$ cat src/rtl/pharmacy_req_frontend.sv
// Request front-end for the check-in heap: buffers kiosk requests, stamps arrivals with a
// prescaled clock, tracks heap occupancy and sequences commands and the list handshake.
module pharmacy_req_frontend #(
  parameter int FIFO_DEPTH = 4,
  parameter int TICK_DIV   = 16,
  parameter int CAPACITY   = 10
) (
  input  logic       clk,
  input  logic       rst,
  input  logic       req_valid,
  output logic       req_ready,
  input  logic [1:0] req_op,
  input  logic [4:0] req_id,
  output logic [4:0] mem_studentID,
  output logic [1:0] mem_mode,
  output logic [7:0] mem_checkInTime,
  input  logic       mem_ready,
  input  logic       mem_listBusy,
  output logic [3:0] occupancy,
  output logic [7:0] cur_time,
  output logic       list_active,
  output logic       reject
);

  localparam int PW = (TICK_DIV > 1) ? $clog2(TICK_DIV) : 1;
  localparam int AW = (FIFO_DEPTH > 1) ? $clog2(FIFO_DEPTH) : 1;
  localparam logic [PW-1:0] PRESC_MAX = PW'(TICK_DIV - 1);
  localparam logic [AW:0]   FIFO_FULL = (AW + 1)'(FIFO_DEPTH);
  localparam logic [3:0]    CAP       = 4'(CAPACITY);

  localparam logic [1:0] OP_LIST    = 2'b00;
  localparam logic [1:0] OP_NOP     = 2'b01;
  localparam logic [1:0] OP_CHECKIN = 2'b10;
  localparam logic [1:0] OP_DELETE  = 2'b11;

  typedef struct packed {
    logic [1:0] op;
    logic [4:0] id;
    logic [7:0] ts;
  } entry_t;

  typedef enum logic [1:0] {
    S_IDLE,
    S_CMD,
    S_LIST_ISSUE,
    S_LIST_WAIT
  } state_t;

  state_t        state_q;
  logic [1:0]    cmd_op_q;
  logic [4:0]    sid_q;
  logic [7:0]    ts_q;
  logic [3:0]    occ_q;
  logic          reject_q;
  logic [PW-1:0] presc_q, presc_d;
  logic [7:0]    time_q, time_d;

  entry_t        fifo_q [FIFO_DEPTH];
  logic [AW-1:0] wr_ptr_q, wr_ptr_d;
  logic [AW-1:0] rd_ptr_q, rd_ptr_d;
  logic [AW:0]   count_q, count_d;

  logic   enq_fire, enq_bad, push, pop, issue_drop;
  entry_t head, new_entry;

  // listBusy is informational only; termination of a list relies on ready alone.
  logic unused_list_busy;
  assign unused_list_busy = mem_listBusy;

  assign req_ready = (count_q != FIFO_FULL);
  assign enq_fire  = req_valid && req_ready;
  assign enq_bad   = (req_op == OP_NOP) || ((req_op == OP_CHECKIN) && (req_id == 5'd0));
  assign push      = enq_fire && !enq_bad;
  assign head      = fifo_q[rd_ptr_q];
  assign pop       = ((state_q == S_IDLE) || (state_q == S_CMD)) && (count_q != '0);
  assign issue_drop = pop && (head.op == OP_CHECKIN) && (occ_q == CAP);

  assign new_entry = '{op: req_op, id: req_id, ts: time_q};

  always_comb begin
    presc_d = presc_q + PW'(1);
    time_d  = time_q;
    if (presc_q == PRESC_MAX) begin
      presc_d = '0;
      if (time_q != 8'hFF) time_d = time_q + 8'd1;
    end
  end

  always_comb begin
    wr_ptr_d = push ? wr_ptr_q + AW'(1) : wr_ptr_q;
    rd_ptr_d = pop  ? rd_ptr_q + AW'(1) : rd_ptr_q;
    count_d  = count_q;
    if (push && !pop)      count_d = count_q + (AW + 1)'(1);
    else if (!push && pop) count_d = count_q - (AW + 1)'(1);
  end

  always_ff @(posedge clk) begin
    if (push) fifo_q[wr_ptr_q] <= new_entry;
  end

  always_ff @(posedge clk) begin
    if (rst) begin
      presc_q  <= '0;
      time_q   <= 8'd0;
      wr_ptr_q <= '0;
      rd_ptr_q <= '0;
      count_q  <= '0;
      reject_q <= 1'b0;
    end else begin
      presc_q  <= presc_d;
      time_q   <= time_d;
      wr_ptr_q <= wr_ptr_d;
      rd_ptr_q <= rd_ptr_d;
      count_q  <= count_d;
      reject_q <= (enq_fire && enq_bad) || issue_drop;
    end
  end

  always_ff @(posedge clk) begin
    if (rst) begin
      state_q  <= S_IDLE;
      cmd_op_q <= OP_NOP;
      sid_q    <= 5'd0;
      ts_q     <= 8'd0;
      occ_q    <= 4'd0;
    end else begin
      case (state_q)
        S_IDLE, S_CMD: begin
          if (pop) begin
            cmd_op_q <= head.op;
            sid_q    <= head.id;
            ts_q     <= head.ts;
            case (head.op)
              OP_CHECKIN: begin
                if (occ_q == CAP) begin
                  state_q <= S_IDLE;
                end else begin
                  state_q <= S_CMD;
                  occ_q   <= occ_q + 4'd1;
                end
              end
              // A delete on an empty heap is still forwarded; the memory tolerates it.
              OP_DELETE: begin
                state_q <= S_CMD;
                if (occ_q != 4'd0) occ_q <= occ_q - 4'd1;
              end
              default: state_q <= S_LIST_ISSUE;
            endcase
          end else begin
            state_q <= S_IDLE;
          end
        end
        S_LIST_ISSUE: state_q <= S_LIST_WAIT;
        S_LIST_WAIT:  if (mem_ready) state_q <= S_IDLE;
        default:      state_q <= S_IDLE;
      endcase
    end
  end

  // Mode falls to NOP combinationally with ready so the memory never restarts a list.
  always_comb begin
    mem_mode = OP_NOP;
    case (state_q)
      S_CMD:        mem_mode = cmd_op_q;
      S_LIST_ISSUE: mem_mode = OP_LIST;
      S_LIST_WAIT:  mem_mode = mem_ready ? OP_NOP : OP_LIST;
      default:      mem_mode = OP_NOP;
    endcase
  end

  assign mem_studentID   = sid_q;
  assign mem_checkInTime = ts_q;
  assign occupancy       = occ_q;
  assign cur_time        = time_q;
  assign list_active     = (state_q == S_LIST_ISSUE) || (state_q == S_LIST_WAIT);
  assign reject          = reject_q;

endmodule

$ cat config.mk
export PLATFORM = ihp-sg13g2
export DESIGN_NAME = pharmacy_req_frontend
export DESIGN_NICKNAME = d
export VERILOG_FILES = /design/src/rtl/pharmacy_req_frontend.sv
export SDC_FILE = /design/constraint.sdc
export NUM_CORES = 1
export LEC_CHECK = 0
export ABC_AREA = 1
export BUFFER_PORTS_ARGS = -buffer_cell sg13g2_buf_2
export CORE_MARGIN = 20
export CORE_UTILIZATION = 50
export CTS_CLUSTER_DIAMETER = 60
export DETAILED_ROUTE_END_ITERATION = 12
export GPL_ROUTABILITY_DRIVEN = 1
export GPL_TIMING_DRIVEN = 0
export PLACE_DENSITY = 0.71
export SLEW_MARGIN = 10
export SYNTH_ARGS = -nofsm -noshare
export SYNTH_HDL_FRONTEND = slang
export SYNTH_SLANG_ARGS = --single-unit
$ cat constraint.sdc
create_clock -name clk -period 2.3 [get_ports clk]
set_input_delay 0.115 -clock clk [delete_from_list [all_inputs] [get_ports clk]]
set_output_delay 0.115 -clock clk [all_outputs]
set_load 0.005 [all_outputs]
==> results of run 1 <==
## cell families (layout without fill, tap and decap cells)
group / after synthesis / in the layout
compound gates: 140 / 140
xor+xnor: 4 / 4
buf+inv: 81 / 180
flops: 103 / 103
mux: 13 / 13
other cells: 1 / 103
simple gates: 184 / 184
## power by group
group	internal (µW)	switching, µW
Sequential	3000	160
Clock	537	441
Combinational	585	853
## state kept, by name, indices dropped and copies added, names as in the netlist, named ones only
signal / cells
state_q: 2
reject: 1
mem_studentID: 5
count_q: 3
fifo_q: 60
cur_time: 8
presc_q: 4
occupancy: 4
wr_ptr_q: 2
rd_ptr_q: 2
mem_checkInTime: 8
cmd_op_q: 2
## metal layers
layer | vias up | wire, µm | track usage [%]
Metal5 | - | 5 | 0
Metal3 | 84 | 7637 | 12.83
Metal1 | 2108 | - | -
Metal2 | 1744 | 9341 | 19.82
Metal4 | 2 | 595 | 0.5372
## worst min-delay path, delay by kind of cell
kind            cells  cell delay (ns)
buf+inv             2             0.09
compound gates      2             0.13
## cells in the mapped netlist, drive strengths merged
master / count
nand3: 7
nor3: 19
xnor2: 3
dfrbpq: 103
and2: 3
tiehi: 1
nor2: 32
nand2b: 15
and3: 2
nand4: 2
mux2: 13
xor2: 1
nand2: 97
inv: 53
a21oi: 45
o21ai: 82
buf: 28
nor2b: 7
a22oi: 13
## metrics by stage
stage          hold WS [ns]  cells  setup slack (ns)  total power (µW)
6_report            0.05166    727            0.6525              5578
5_1_grt             0.03531    727            0.5604              5861
4_1_cts             0.03718    727            0.6647              5607
3_5_place_dp         0.2648    694            0.6692              4626
3_3_place_gp         0.2569    668            0.9481              4519
2_1_floorplan        0.2273    628             1.208              4112
## worst max-delay path by stage
stage	endpoint	slack (ns)	cells past startpoint
6_report	mem_studentID[2]$_SDFFE_PP0P_	0.65	7
4_1_cts	mem_studentID[2]$_SDFFE_PP0P_	0.66	7
3_5_place_dp	mem_studentID[2]$_SDFFE_PP0P_	0.67	7
2_1_floorplan	occupancy[3]$_SDFFE_PP0P_	1.21	13
3_3_place_gp	fifo_q[2][14]$_DFFE_PP_	0.95	10
5_1_grt	occupancy[3]$_SDFFE_PP0P_	0.56	14
## repair_timing
item                                    CTS  global route
resized for setup                         0             0
hold buffers                              7             0
hold endpoints to repair                 26             0
endpoints found under the setup margin    0             0
## placed cells by master (no fill, tap or decap), types with 22 or more instances in the layout
cell      count
nand2_2      22
a21oi_1      41
tiehi       103
nor2_1       23
inv_1        53
buf_1        37
dfrbpq_1    103
o21ai_1      82
nand2_1      75
buf_8        23
buf_2        47
## layout make-up
cell class | count | area (µm²) | area share [%]
sequential | 103 | 5046 | 46.79
multi-input combinational | 341 | 3213 | 29.79
tie | 103 | 747.5 | 6.931
timing repair buffer | 73 | 665.9 | 6.174
clock buffer | 17 | 391.9 | 3.634
buffer | 28 | 352.0 | 3.264
inverter | 53 | 319.3 | 2.961
clock inverter | 9 | 48.99 | 0.4542
==> impl_metrics.tcl, run 1 <==
set metrics [dict create \
    outcome "finished with violations" \
    violations "max-fanout violations" \
    post_dp_cell_area_um2 10230 \
    grt_max_degree 17 \
    num_tap_cells 0 \
    grt_setup_unrepaired "no" \
    clockRootBuffer "buf_4" \
    ant_nets 0 \
    drt_iter0_drc 155 \
    final.fill_count 926 \
    synth-compound-area-share_pct 14.71 \
    drtPass1Iterations 4 \
    end_kind "register" \
    worstPathCellList "buf_8, buf_1, buf_1, buf_1, mux2_1, a22oi_1, a21oi_1" \
    initial_core_util_pct 52.12 \
    ioPinCount 42 \
    yosysWarnings 1 \
    drv_fanout 1 \
    insertion_delay_ns 0.33 \
    worstPathArrival_ns 1.86 \
    worstHoldStart "mem_ready" \
    slowest_stage "buf_1" \
    slew_viol_final 0 \
    regToRegSetupSlack_ns 0.65 \
    synth_comb_area_leader "simple AND/OR/NAND/NOR gates" \
    clock_path_buffers 2 \
    grt_pass1_wl_um 27490 \
    synth-seq-cells 103 \
    yosys-top-cells-area "dfrbpq_1, o21ai_1, nand2_1, a21oi_1, inv_1" \
    synthesis.area_um2 8938 \
    fp.dieH_um 173.7 \
    setup_violations 0 \
    utilization_pct 62.89 \
    seq_area_frac_synth_pct 56.46 \
    critPathMaxStageDelay_ns 0.30 \
    routedWlPerCell_um 24.18 \
    diodes 0 \
    r2r-end "mem_studentID[2]$_SDFFE_PP0P_" \
    maxSlewHeadroom_pct 87.40 \
    cts_setup_buffers 0 \
    gr-total-overflow 0 \
    ir_drop_mv 8.097 \
    area_delta_synth_final_pct 20.67 \
    dieArea_um2 30170 \
    netlist.area_leader.share_pct 56.46 \
    dp_hpwl_um 13450 \
    worstMarginPinSlew_ns 0.3158 \
    synthMuxAreaShare_pct 2.639 \
    design.core.area_um2 17150 \
    clk_pin_slew_ns 0.04 \
    critPathKind "reg2reg" \
    leakage_uw 0.4455 \
    numPortBuffers 40 \
    critical-path-top-delay-family "buffers and inverters" \
    synth-xor-area-share_pct 0.6497 \
    cts_tree "done" \
    post-synth-top-area-cell "dfrbpq_1" \
    fin_tns_setup_ns 0 \
    via_count 3938 \
    yosys.area_share.simple_pct 17.95 \
    hold_violations 0 \
    rows 34 \
    h-tree-depth 4 \
    drt_drc_violations_left 0 \
    design_area_um2 10780 \
    grt_pass1_vias 4069 \
    hold_path_class "in2reg" \
    worst_clock_skew_ns 0.002059 \
    cts.sinks 103 \
    antenna_found_initial 0 \
    vias_per_cell 5.417 \
    period_needed_ns 1.648 \
    cp_num_buf_inv 4 \
    min_to "state_q[0]$_SDFFE_PP0P_" \
    path_max_fanout 8 \
    whs_path_depth 4 \
    rr_worst_depth 7 \
    crit_path_start_kind "register" \
    grt_usage_pct 8.082 \
    maxCapViolations 0 \
    fmaxAchievable_mhz 607.0 \
    synth.avg_cell_area_um2 16.99 \
    yosysUniqueCellTypes 30 \
    p_per_area_nw_per_um2 517.3 \
    crit_required_ns 2.51 \
    drive_gt1_share_pct 17.19 \
    path_common_cell "buf_1" \
    nNetsFinal 732 \
    cts_buffers 17 \
    syn_inst 526 \
    fin_crit_sh_pct 71.63 \
    die_w_um 173.7 \
    wirelength_um 17580 \
    place_congestion 0.5007 \
]
No activity file was read; power rests on OpenSTA's default activity.
==> inputs of run 2 (changes only) <==
==> constraint.sdc (replaced) <==
create_clock -name clk -period 1.6 [get_ports clk]
set_input_delay 0.08 -clock clk [delete_from_list [all_inputs] [get_ports clk]]
set_output_delay 0.08 -clock clk [all_outputs]
set_load 0.005 [all_outputs]
==> impl_metrics.tcl, run 2 (synthesis gave the netlist of run 1 again) <==
set metrics [dict create \
    outcome "finished with violations" \
    largest_reg_flops 60 \
    ioPinCount 42 \
    critPathMaxStageDelay_ns 0.36 \
    preCtsSetupSlack_ns -0.03076 \
    hold_violations 0 \
    regArea_um2 5046 \
    clock_path_buffers 2 \
    clockRootBuffer "buf_4" \
    cts.sinks 103 \
    p_per_area_nw_per_um2 743.3 \
    wirelength_um 17600 \
    die_w_um 173.7 \
    largest_register "fifo_q" \
    rr_worst_depth 9 \
    slowest_stage "dlygate4sd3_1" \
    numPortBuffers 40 \
    final.fill_count 926 \
    insertion_delay_ns 0.34 \
    fp.dieH_um 173.7 \
    critPathKind "in2reg" \
    ir_drop_mv 11.65 \
    p_seq_share_pct 56.5 \
    dieArea_um2 30170 \
    regToRegSetupSlack_ns 0.18 \
    cp_num_buf_inv 7 \
    cts_buffers 17 \
    critical-path-top-delay-family "buffers and inverters" \
    worstPathCellList "dlygate4sd3_1, buf_2, inv_4, nand4_1, o21ai_1, buf_2, nor2_2, nand3_1, buf_2, buf_8, buf_1, nand2_1, o21ai_1" \
    combPwrFrac_pct 26.0 \
    layout_common_cells "dfrbpq_1, tiehi, o21ai_1" \
    end_kind "register" \
    utilization_pct 63.08 \
    grt_pass1_wl_um 27500 \
    initial_core_util_pct 52.12 \
    grt_max_degree 17 \
    post_dp_cell_area_um2 10230 \
    place_congestion 0.5007 \
    gr-total-overflow 0 \
    wl_metal3_um 7592 \
    leakage_uw 0.4434 \
    antenna_found_initial 0 \
    drt_iter0_drc 150 \
    drtPass1Iterations 4 \
    maxCapViolations 0 \
    drv_fanout 1 \
    slew_viol_final 0 \
    hold_path_class "in2reg" \
    min_to "state_q[0]$_SDFFE_PP0P_" \
    design_area_um2 10820 \
    crit_required_ns 1.80 \
    drt_drc_violations_left 0 \
    h-tree-depth 4 \
    nNetsFinal 735 \
    dp_hpwl_um 13450 \
    worst_clock_skew_ns 0.003267 \
    worstHoldStart "mem_ready" \
    num_tap_cells 0 \
    cts_tree "done" \
    grt_usage_pct 8.085 \
    vias_per_cell 5.349 \
    setup_violations 0 \
    fmaxAchievable_mhz 689.2 \
    grt_setup_unrepaired "no" \
    clk_pin_slew_ns 0.04 \
    maxSlewHeadroom_pct 88.40 \
    rows 34 \
    design.core.area_um2 17150 \
    drive_gt1_share_pct 17.53 \
    worstPathArrival_ns 1.65 \
    diodes 0 \
    timing.final.ws_setup_ns 0.1490 \
    wl_metal2_um 9297 \
    whs_ns 0.01286 \
    fin_crit_sh_pct 90.69 \
    path_common_cell "buf_2" \
    whs_path_depth 4 \
    violations "max-fanout violations" \
    area_delta_synth_final_pct 21.03 \
    grt_pass1_vias 4065 \
    via_count 3905 \
    wl_metal4_um 706 \
    p_sw_share_pct 26.09 \
    p_int_uw 5942 \
    r2r-end "fifo_q[0][9]$_DFFE_PP_" \
    path_max_fanout 8 \
    routedWlPerCell_um 24.10 \
    multi_input_area_um2 3213 \
    path_depth 13 \
    crit_path_start_kind "primary input" \
    r2r-start "count_q[0]$_SDFFE_PP0P_" \
    ant_nets 0 \
    period_needed_ns 1.451 \
    p_clk_share_pct 17.5 \
    p_sw_uw 2098 \
    worstMarginPinSlew_ns 0.2907 \
]
[run 2: changes by cell type in the layout (fill, tap and decap cells not counted), sizes merged]
cell | before | now
buf | 111 | 114
[run 2: worst register-to-register path: cells and delay by family, from the launching register on]
family	cells	stage delay, ns
and+or+nand+nor	5	0.49
buffers and inverters	3	0.42
DFF	1	0.21
AOI/OAI and AO/OA	1	0.14
[run 2: power groups by stage]
stage | clock [µW] | combinational, µW | sequential, µW
5_1_grt | 1530 | 2320 | 4590
2_1_floorplan | 0 | 1370 | 4540
6_report | 1410 | 2090 | 4550
3_3_place_gp | 0 | 1930 | 4570
4_1_cts | 1430 | 2080 | 4550
3_5_place_dp | 0 | 2060 | 4590
[run 2: how the worst max path moves through the flow]
| stage | slack [ns] | start | endpoint |
|---|---|---|---|
| 2_1_floorplan | 0.51 | register | occupancy[3]$_SDFFE_PP0P_ |
| 3_3_place_gp | 0.28 | req_id[4] | fifo_q[2][14]$_DFFE_PP_ |
| 3_5_place_dp | -0.03 | register | mem_studentID[2]$_SDFFE_PP0P_ |
| 4_1_cts | 0.01 | req_id[4] | fifo_q[0][13]$_DFFE_PP_ |
| 5_1_grt | 0.03 | register | occupancy[3]$_SDFFE_PP0P_ |
| 6_report | 0.15 | req_id[0] | fifo_q[2][13]$_DFFE_PP_ |
[run 2: cell type report]
class	instances	share of cell area [%]
tie cells	103	6.910
flip-flops and latches	103	46.65
clock inverters	9	0.4529
plain buffers	28	3.254
clock buffers	17	3.623
inverters	53	2.952
repair buffers	76	6.458
multi-input cells	341	29.70
[run 2: repair_timing]
action	4_1_cts	5_1_grt
hold buffers	7	0
pin swaps	0	1
setup endpoints to repair	1	32
resized for setup	1	2
hold endpoints to repair	30	0
setup buffers	0	3
cloned	0	0
[run 2: metal layers]
layer | track usage [%] | part of all wire, % | up-vias
Metal3 | 12.83 | 43 | 88
Metal1 | - | - | 2117
Metal5 | 0 | 0 | -
Metal2 | 19.83 | 53 | 1700
Metal4 | 0.5372 | 4.0 | 0
[run 2: through the flow]
step	power [µW]	TNS (ns)	std cells
after floorplan	5911	0	628
after global placement	6496	0	668
after detailed placement	6650	-0.03076	694
after CTS	8060	0	727
after global routing	8444	0	730
final	8040	0	730
==> inputs of run 3 (changes only) <==
==> constraint.sdc (replaced) <==
create_clock -name clk -period 1.6 [get_ports clk]
set_input_delay 0.32 -clock clk [delete_from_list [all_inputs] [get_ports clk]]
set_output_delay 0.32 -clock clk [all_outputs]
set_load 0.005 [all_outputs]
==> impl_metrics.tcl, run 3 (synthesis gave the netlist of run 1 again) <==
set metrics [dict create \
    p_seq_share_pct 56.7 \
    min_to "fifo_q[2][12]$_DFFE_PP_" \
    clockRootBuffer "buf_4" \
    whs_path_depth 3 \
    grt_pass1_vias 4041 \
    worstPathCellList "nor2_2, nand2_1, nand2_1, nor2_2, nand3_1, buf_2, buf_8, buf_1, o21ai_1" \
    h-tree-depth 4 \
    crit_path_start_kind "register" \
    cts.sinks 103 \
    grt_usage_pct 8.056 \
    critPathMaxStageDelay_ns 0.21 \
    die_w_um 173.7 \
    fin_crit_sh_pct 89.27 \
    gr-total-overflow 0 \
    end_kind "register" \
    area_delta_synth_final_pct 19.57 \
    period_needed_ns 1.428 \
    preCtsSetupSlack_ns -0.1885 \
    p_int_uw 5932 \
    antenna_found_initial 0 \
    worstPathArrival_ns 1.63 \
    p_per_area_nw_per_um2 750.9 \
    rr_worst_depth 9 \
    dp_hpwl_um 13450 \
    leakage_uw 0.4478 \
    cts_buffers 17 \
    p_sw_share_pct 26.08 \
    largest_register "fifo_q" \
    r2r-end "fifo_q[0][9]$_DFFE_PP_" \
    clock_path_buffers 2 \
    largest_reg_flops 60 \
    clk_pin_slew_ns 0.04 \
    path_depth 9 \
    via_count 3908 \
    slowest_stage "dfrbpq_1" \
    post_dp_cell_area_um2 10230 \
    combPwrFrac_pct 25.8 \
    crit_start "count_q[0]$_SDFFE_PP0P_" \
    path_max_fanout 8 \
    outcome "finished with violations" \
    insertion_delay_ns 0.34 \
    regToRegSetupSlack_ns 0.17 \
    numPortBuffers 40 \
    fin_tns_setup_ns 0 \
    slew_viol_final 0 \
    worstMarginPinSlew_ns 0.2914 \
    p_sw_uw 2093 \
    hold_path_class "in2reg" \
    initial_core_util_pct 52.12 \
    vias_per_cell 5.420 \
    r2r-start "count_q[0]$_SDFFE_PP0P_" \
    worst_clock_skew_ns 0.003314 \
    grt_max_degree 17 \
    drive_gt1_share_pct 17.61 \
    drv_fanout 1 \
    wirelength_um 17530 \
    num_tap_cells 0 \
    critical-path-top-delay-family "simple AND/OR/NAND/NOR gates" \
    layout_common_cells "dfrbpq_1, tiehi, o21ai_1" \
    p_clk_share_pct 17.6 \
    drtPass1Iterations 4 \
    design_area_um2 10690 \
    critPathKind "reg2reg" \
    postCtsHoldBufs 0 \
    ant_nets 0 \
    setup_violations 0 \
    drt_drc_violations_left 0 \
    maxCapViolations 0 \
    nNetsFinal 726 \
    routedWlPerCell_um 24.32 \
    ioPinCount 42 \
    finalPower_uw 8025 \
    cts_tree "done" \
    crit_required_ns 1.80 \
    cp_num_buf_inv 3 \
    violations "max-fanout violations" \
    timing.final.ws_setup_ns 0.1717 \
    dieArea_um2 30170 \
    diodes 0 \
    hold_violations 0 \
    grt_setup_unrepaired "no" \
    ir_drop_mv 11.64 \
    place_congestion 0.5007 \
    drt_iter0_drc 156 \
    fmaxAchievable_mhz 700.1 \
    grt_pass1_wl_um 27350 \
    worstHoldStart "req_id[4]" \
    rows 34 \
    maxSlewHeadroom_pct 88.38 \
    design.core.area_um2 17150 \
    fp.dieH_um 173.7 \
]
==> run 3: changes by cell type in the layout (fill, tap and decap cells not counted), sizes merged <==
cell / change
dlygate4sd3: -7
buf: -2
==> run 3: per-layer routing <==
metal / wire length (µm) / global-route usage [%] / up-vias
Metal5: 0 / 0 / -
Metal4: 734 / 0.5372 / 0
Metal3: 7655 / 12.83 / 85
Metal2: 9142 / 19.70 / 1726
Metal1: - / - / 2097
==> run 3: how the worst max path moves through the flow <==
stage,to,slack [ns]
after detailed placement,fifo_q[0][13]$_DFFE_PP_,-0.19
final,fifo_q[0][9]$_DFFE_PP_,0.17
after CTS,occupancy[0]$_SDFFE_PP0P_,0.03
after floorplan,fifo_q[0][5]$_DFFE_PP_,0.43
after global routing,occupancy[3]$_SDFFE_PP0P_,0.03
after global placement,fifo_q[2][14]$_DFFE_PP_,0.04
==> run 3: worst register-to-register path, stage by stage (launching register included) <==
cell and delay (ns):
dfrbpq_1 0.21, nor2_2 0.08, nand2_1 0.06, nand2_1 0.11
nor2_2 0.15, nand3_1 0.09, buf_2 0.13, buf_8 0.09
buf_1 0.21, o21ai_1 0.14
==> run 3: repair_timing <==
item                                    4_1_cts  5_1_grt
setup buffers                                 0        1
endpoints found under the setup margin        1        5
pin swaps                                     0        1
gates resized for setup                       1        2
==> run 3: power by group through the flow <==
stage	logic, µW	registers [µW]	clock network (µW)
2_1_floorplan	1370	4540	0
3_3_place_gp	1930	4570	0
3_5_place_dp	2060	4590	0
4_1_cts	2070	4550	1430
5_1_grt	2310	4590	1530
6_report	2070	4550	1410
==> run 3: through the flow <==
stage                     cells  utilization, %  hold WS [ns]
after floorplan             628               -        0.2440
after global placement      668           58.55        0.2569
after detailed placement    694           59.65        0.2648
after CTS                   720           62.23        0.1717
after global routing        721           62.31        0.1514
final                       721           62.31        0.1806
==> run 3: layout make-up <==
type	instances	area [µm²]
plain buffers	28	352.0
fillers	938	6463
flip-flops and latches	103	5046
multi-input cells	341	3213
clock buffers	17	391.9
repair buffers	67	567.9
inverters	53	319.3
tie cells	103	747.5
clock inverters	9	48.99
